===== src/rtl/restore_div_pkg.sv =====
// Shared types and elaboration helpers for the handshaked restoring divider.
package restore_div_pkg;

    typedef enum logic [1:0] {
        IDLE,
        CALC,
        FIX,
        DONE
    } state_e;

    function automatic int iter_count(input int dividend_w, input int bits_per_cycle);
        return dividend_w / bits_per_cycle;
    endfunction

    function automatic int cnt_width(input int iter);
        return (iter < 2) ? 1 : $clog2(iter + 1);
    endfunction

    function automatic bit params_ok(input int dividend_w, input int divisor_w, input int bits_per_cycle);
        return (dividend_w >= 2) && (divisor_w >= 2) && (divisor_w <= dividend_w) &&
               (bits_per_cycle >= 1) && ((dividend_w % bits_per_cycle) == 0) &&
               ((bits_per_cycle & (bits_per_cycle - 1)) == 0);
    endfunction

endpackage


===== src/rtl/restore_div_step.sv =====
// One combinational restoring step: shift a dividend bit into the partial
// remainder, trial-subtract the divisor, keep the difference if non-negative.
module restore_div_step #(
    parameter int DIVISOR_W = 8
) (
    input  logic [DIVISOR_W-1:0] rem_i,
    input  logic                 bit_i,
    input  logic [DIVISOR_W-1:0] div_i,
    output logic [DIVISOR_W-1:0] rem_o,
    output logic                 q_o
);

    // The extra top bit is the guard that lets divisors with MSB set work.
    logic [DIVISOR_W:0] trial;

    assign trial = {rem_i, bit_i};
    assign q_o   = (trial >= {1'b0, div_i});
    assign rem_o = q_o ? DIVISOR_W'(trial - {1'b0, div_i}) : trial[DIVISOR_W-1:0];

endmodule


===== src/rtl/restore_divider_hs.sv =====
// Multi-cycle restoring divider with valid/ready on both sides, signed or
// unsigned per operation, and divide-by-zero / signed-overflow flags.
module restore_divider_hs
    import restore_div_pkg::*;
#(
    parameter int DIVIDEND_W     = 16,
    parameter int DIVISOR_W      = 8,
    parameter int BITS_PER_CYCLE = 1
) (
    input  logic                  clk,
    input  logic                  rst_n,
    input  logic                  in_valid,
    output logic                  in_ready,
    input  logic [DIVIDEND_W-1:0] dividend,
    input  logic [DIVISOR_W-1:0]  divisor,
    input  logic                  signed_mode,
    output logic                  out_valid,
    input  logic                  out_ready,
    output logic [DIVIDEND_W-1:0] quotient,
    output logic [DIVISOR_W-1:0]  remainder,
    output logic                  div_by_zero,
    output logic                  overflow
);

    localparam int ITER  = iter_count(DIVIDEND_W, BITS_PER_CYCLE);
    localparam int CNT_W = cnt_width(ITER);

    if (!params_ok(DIVIDEND_W, DIVISOR_W, BITS_PER_CYCLE)) begin : g_param_check
        $error("restore_divider_hs: illegal parameter combination");
    end

    state_e                state_q, state_d;
    logic [DIVIDEND_W-1:0] dq_q;
    logic [DIVISOR_W-1:0]  rem_q, div_q;
    logic [CNT_W-1:0]      cnt_q;
    logic                  q_neg_q, r_neg_q, mode_q, ovf_q;
    logic                  out_valid_q, div_by_zero_q, overflow_q;
    logic [DIVIDEND_W-1:0] quotient_q;
    logic [DIVISOR_W-1:0]  remainder_q;

    logic                  accept, dz_in, a_neg, b_neg, ovf_in;
    logic [DIVIDEND_W-1:0] a_abs, dq_step;
    logic [DIVISOR_W-1:0]  b_abs, rem_step;

    assign in_ready = (state_q == IDLE) || ((state_q == DONE) && out_ready);
    assign accept   = in_valid && in_ready;
    assign dz_in    = (divisor == '0);
    assign a_neg    = signed_mode && dividend[DIVIDEND_W-1];
    assign b_neg    = signed_mode && divisor[DIVISOR_W-1];
    assign a_abs    = a_neg ? -dividend : dividend;
    assign b_abs    = b_neg ? -divisor : divisor;
    assign ovf_in   = signed_mode && (dividend == {1'b1, {(DIVIDEND_W-1){1'b0}}}) && (divisor == '1);

    // dq_q starts as |dividend| and fills with quotient bits from the LSB end.
    for (genvar i = 0; i < BITS_PER_CYCLE; i++) begin : g_step
        logic [DIVISOR_W-1:0]  rem_in, rem_out;
        logic [DIVIDEND_W-1:0] dq_in, dq_out;
        logic                  q_bit;

        if (i == 0) begin : g_head
            assign rem_in = rem_q;
            assign dq_in  = dq_q;
        end else begin : g_link
            assign rem_in = g_step[i-1].rem_out;
            assign dq_in  = g_step[i-1].dq_out;
        end

        restore_div_step #(.DIVISOR_W(DIVISOR_W)) u_step (
            .rem_i (rem_in),
            .bit_i (dq_in[DIVIDEND_W-1]),
            .div_i (div_q),
            .rem_o (rem_out),
            .q_o   (q_bit)
        );

        assign dq_out = {dq_in[DIVIDEND_W-2:0], q_bit};
    end

    assign dq_step  = g_step[BITS_PER_CYCLE-1].dq_out;
    assign rem_step = g_step[BITS_PER_CYCLE-1].rem_out;

    always_comb begin
        state_d = state_q;
        case (state_q)
            IDLE: if (accept) state_d = dz_in ? DONE : CALC;
            CALC: if (cnt_q == CNT_W'(ITER - 1)) state_d = FIX;
            FIX:  state_d = DONE;
            DONE: begin
                if (accept)         state_d = dz_in ? DONE : CALC;
                else if (out_ready) state_d = IDLE;
            end
            default: state_d = IDLE;
        endcase
    end

    always_ff @(posedge clk or negedge rst_n) begin
        if (!rst_n) begin
            state_q <= IDLE;
        end else begin
            state_q <= state_d;
        end
    end

    always_ff @(posedge clk or negedge rst_n) begin
        if (!rst_n) begin
            dq_q          <= '0;
            rem_q         <= '0;
            div_q         <= '0;
            cnt_q         <= '0;
            q_neg_q       <= 1'b0;
            r_neg_q       <= 1'b0;
            mode_q        <= 1'b0;
            ovf_q         <= 1'b0;
            out_valid_q   <= 1'b0;
            div_by_zero_q <= 1'b0;
            overflow_q    <= 1'b0;
            quotient_q    <= '0;
            remainder_q   <= '0;
        end else if (accept) begin
            dq_q          <= a_abs;
            rem_q         <= '0;
            div_q         <= b_abs;
            cnt_q         <= '0;
            q_neg_q       <= a_neg ^ b_neg;
            r_neg_q       <= a_neg;
            mode_q        <= signed_mode;
            ovf_q         <= ovf_in;
            overflow_q    <= 1'b0;
            div_by_zero_q <= dz_in;
            out_valid_q   <= dz_in;
            if (dz_in) begin
                quotient_q  <= '1;
                remainder_q <= dividend[DIVISOR_W-1:0];
            end
        end else begin
            case (state_q)
                CALC: begin
                    dq_q  <= dq_step;
                    rem_q <= rem_step;
                    cnt_q <= cnt_q + CNT_W'(1);
                end
                FIX: begin
                    quotient_q  <= (mode_q && q_neg_q) ? -dq_q : dq_q;
                    remainder_q <= (mode_q && r_neg_q) ? -rem_q : rem_q;
                    overflow_q  <= ovf_q;
                    out_valid_q <= 1'b1;
                end
                DONE: if (out_ready) out_valid_q <= 1'b0;
                default: ;
            endcase
        end
    end

    assign out_valid   = out_valid_q;
    assign quotient    = quotient_q;
    assign remainder   = remainder_q;
    assign div_by_zero = div_by_zero_q;
    assign overflow    = overflow_q;

endmodule


===== config.mk =====
export PLATFORM = asap7
export DESIGN_NAME = restore_divider_hs
export DESIGN_NICKNAME = d
export VERILOG_FILES = /design/src/rtl/restore_div_pkg.sv /design/src/rtl/restore_div_step.sv /design/src/rtl/restore_divider_hs.sv
export SDC_FILE = /design/constraint.sdc
export NUM_CORES = 1
export LEC_CHECK = 0
export BUFFER_PORTS_ARGS = -buffer_cell BUFx2_ASAP7_75t_R
export CAP_MARGIN = 20
export CORE_MARGIN = 1.5
export CORE_UTILIZATION = 30
export CORNER = TC
export DETAILED_ROUTE_END_ITERATION = 8
export PLACE_DENSITY_LB_ADDON = 0.08
export SLEW_MARGIN = 20
export SYNTH_ARGS = -nofsm -noshare
export SYNTH_HDL_FRONTEND = slang
export SYNTH_SLANG_ARGS = --single-unit

===== constraint.sdc =====
# times in ps, capacitances in fF
create_clock -name clk -period 530 [get_ports clk]
set_input_delay 0 -clock clk [delete_from_list [all_inputs] [get_ports clk]]
set_output_delay 0 -clock clk [all_outputs]
set_load 10 [all_outputs]

==> run summary <==
Final Non-Filler Cells: 777
Hold WC Path Type: in2reg
Placer Congestion: 0.534
PortBufs: 56
fin. max-slew vios: 0
CTS Sinks: 70
compound-gate portion of the synthesized area: 0.232
drc violations: 0
placed cells: 706
Power Total: 1170 uW
most frequent cells in the layout: BUFx2 (114), DFFASRHQNx1 (70), TIEHIx1 (70)
library cells used by synthesis: 30
Initial Util: 0.307
Via Count: 4979
Root Driver: BUFx4
commonest non-fill, non-tap cell in the layout: BUFx2
area leader, netlist: DFFASRHQNx1
total wire length: 1.61 mm
RSZ-0062 raised after global routing: no
syn_area_per_cell: 0.139 um2
drt pass-1 iters: 3
count of state elements after synthesis: 70
first-pass GRT wire length: 2.52 mm
# diodes: 0
CP endpoint kind: flop
Worst Hold Slack: 3.57 ps
clock-pin slew on the worst setup and hold paths: 22 ps
cells after synthesis: 496
Setup Viol. Count Final: 0
DPL Wire Length: 1.17 mm
Post-CTS Setup Inserts: 0
area of the mapped netlist: 68.9 um2
Worst-Skew Late Latency: 63 ps
Leakage: 0.0568 uW
die height: 18.2 um
Iter 0 DRT Violations: 123
# nets final: 694
CTS tree: built
Worst setup SP type: flop
share of cells above drive strength 1: 0.406
PD cells: 14100 nW/um2
max layer used: M5
worst slew pin tran: 166 ps
clk buf depth: 2
routed vias/inst: 6.41
Die Span X: 18.2 um
vias in the first global route: 4766
cts repair resizes: 0
H-tree levels: 3
CP arrival: 463 ps
setup TNS: 0 ps
critical path start-end classification: reg2reg
Warnings, synthesis: 1
Final ANT Viol Nets: 0
DR WL M3: 770 um
status: finished, final reports clean
Worst Skew: 3.90 ps
MaxCap Viol Count: 0
final hold violation count: 0
CTS Hold Bufs: 56
adder-cell area share of the yosys netlist: 0.0106
core area: 225 um2
maximum fanout along the worst path: 15
GR Util All Layers: 0.0605
final worst-path cycle share: 0.790
area growth from synthesis to layout: 20.9%
xor and xnor area share after synthesis: 0.135
largest family of logic cells by synthesized area: compound AO/OA/AOI/OAI gates
IO Count: 57
Yosys top cell area share: 0.385
Rel. slew slack: 0.480
minimum clock period: 419 ps
die area: 330 um2
required time of the critical path: 574 ps
M4 WL: 78 um
global route overflow: 0
post-layout util: 0.371
WL M2: 715 um
top post-synthesis cells by area: DFFASRHQNx1 (38%), XNOR2x2 (9.3%), AO21x1 (5.8%)
post-synthesis sequential area ratio: 0.385
clock buffer count from CTS: 9
Std-Cell Rows: 55
wire length per cell: 2.07 um
maximum vdd drop: 0.00319 V
simple-gate share of the synthesized area: 0.169
fmax: 2390 MHz
largest net degree at the start of global routing: 45
area by class of cell:
cell class | count | area, um2
well taps | 110 | 3.21
clock buffers | 14 | 1.72
flip-flops and latches | 70 | 26.5
fillers | 1190 | 141
tie cells | 70 | 3.06
inverters | 59 | 2.58
multi-input cells | 337 | 37.6
repair buffers | 117 | 8.59
registers in the layout, summed over array words and instances (netlist names):
signal         count
out_valid          1
div_q              8
state_q            2
dq_q              16
r_neg_q            1
ovf_q              1
g_step.rem_in      8
q_neg_q            1
remainder          8
cnt_q              5
div_by_zero        1
quotient          16
mode_q             1
overflow           1
final timing paths:
kind | start | to | slack, ps | cells past startpoint
worst max-delay path | state_q[0] | cnt_q[4] | 111 | 5
worst min-delay path | dividend[15] | q_neg_q | 4 | 4
worst max register to register | state_q[0] | cnt_q[4] | 111 | 5
worst min register to register | quotient[1] | quotient[1] | 56 | 1
max in group asynchronous | rst_n | quotient[5] | 458 | 5
min in group asynchronous | rst_n | div_q[2] | 11 | 5
Yosys cell counts (all sizes together):
cell type  count
INV           59
XNOR2         41
AO21          46
OR2            8
OA211         22
NAND2         44
AOI21          8
OA221          1
DFFASRHQN     70
TIEHI          1
MAJ            4
AO32           2
BUF           29
XOR2          17
OAI21          6
AND2          22
OR3           17
OR4            6
AND3          23
FA             1
AOI22         16
AO22           3
OAI22          8
AND4           1
OA21          26
AND5           2
NOR2           8
AO221          5
worst max-delay path, cell delays in order (launching register included):
cell and delay (ps):
DFFASRHQNx1 87, INVx1 50, NAND2x1 90, NAND2x1 84, OA211x2 70, AOI21x1 14
power by group:
part	switching, uW	internal, uW
combinational	354	345
sequential	98.0	265
clock	53.1	59.0
total	505	669
metrics by stage:
stage | worst slack, ps | cell area (um2)
CTS | 110 | 83.3
global placement | 124 | 77.4
floorplan | 192 | 72.0
detailed placement | 112 | 77.4
finish | 111 | 83.3
global route | 93.2 | 83.3
cells by family (layout without fill, tap and decap cells):
| family | count (synthesis) | count (layout) |
|---|---|---|
| other | 1 | 70 |
| and+or+nand+nor | 131 | 131 |
| DFF | 70 | 70 |
| buffers and inverters | 88 | 190 |
| AOI/OAI and AO/OA | 143 | 143 |
| xor gates and xnor gates | 58 | 58 |
| adders and majority gates | 5 | 5 |
per-layer routing:
layer	vias up	track usage
M6	0	0
M5	0	0.0177
M2	2846	0.141
M3	159	0.122
M1	1935	-
M4	39	0.0130
M7	-	0
Power figures use the tool's default switching activity.
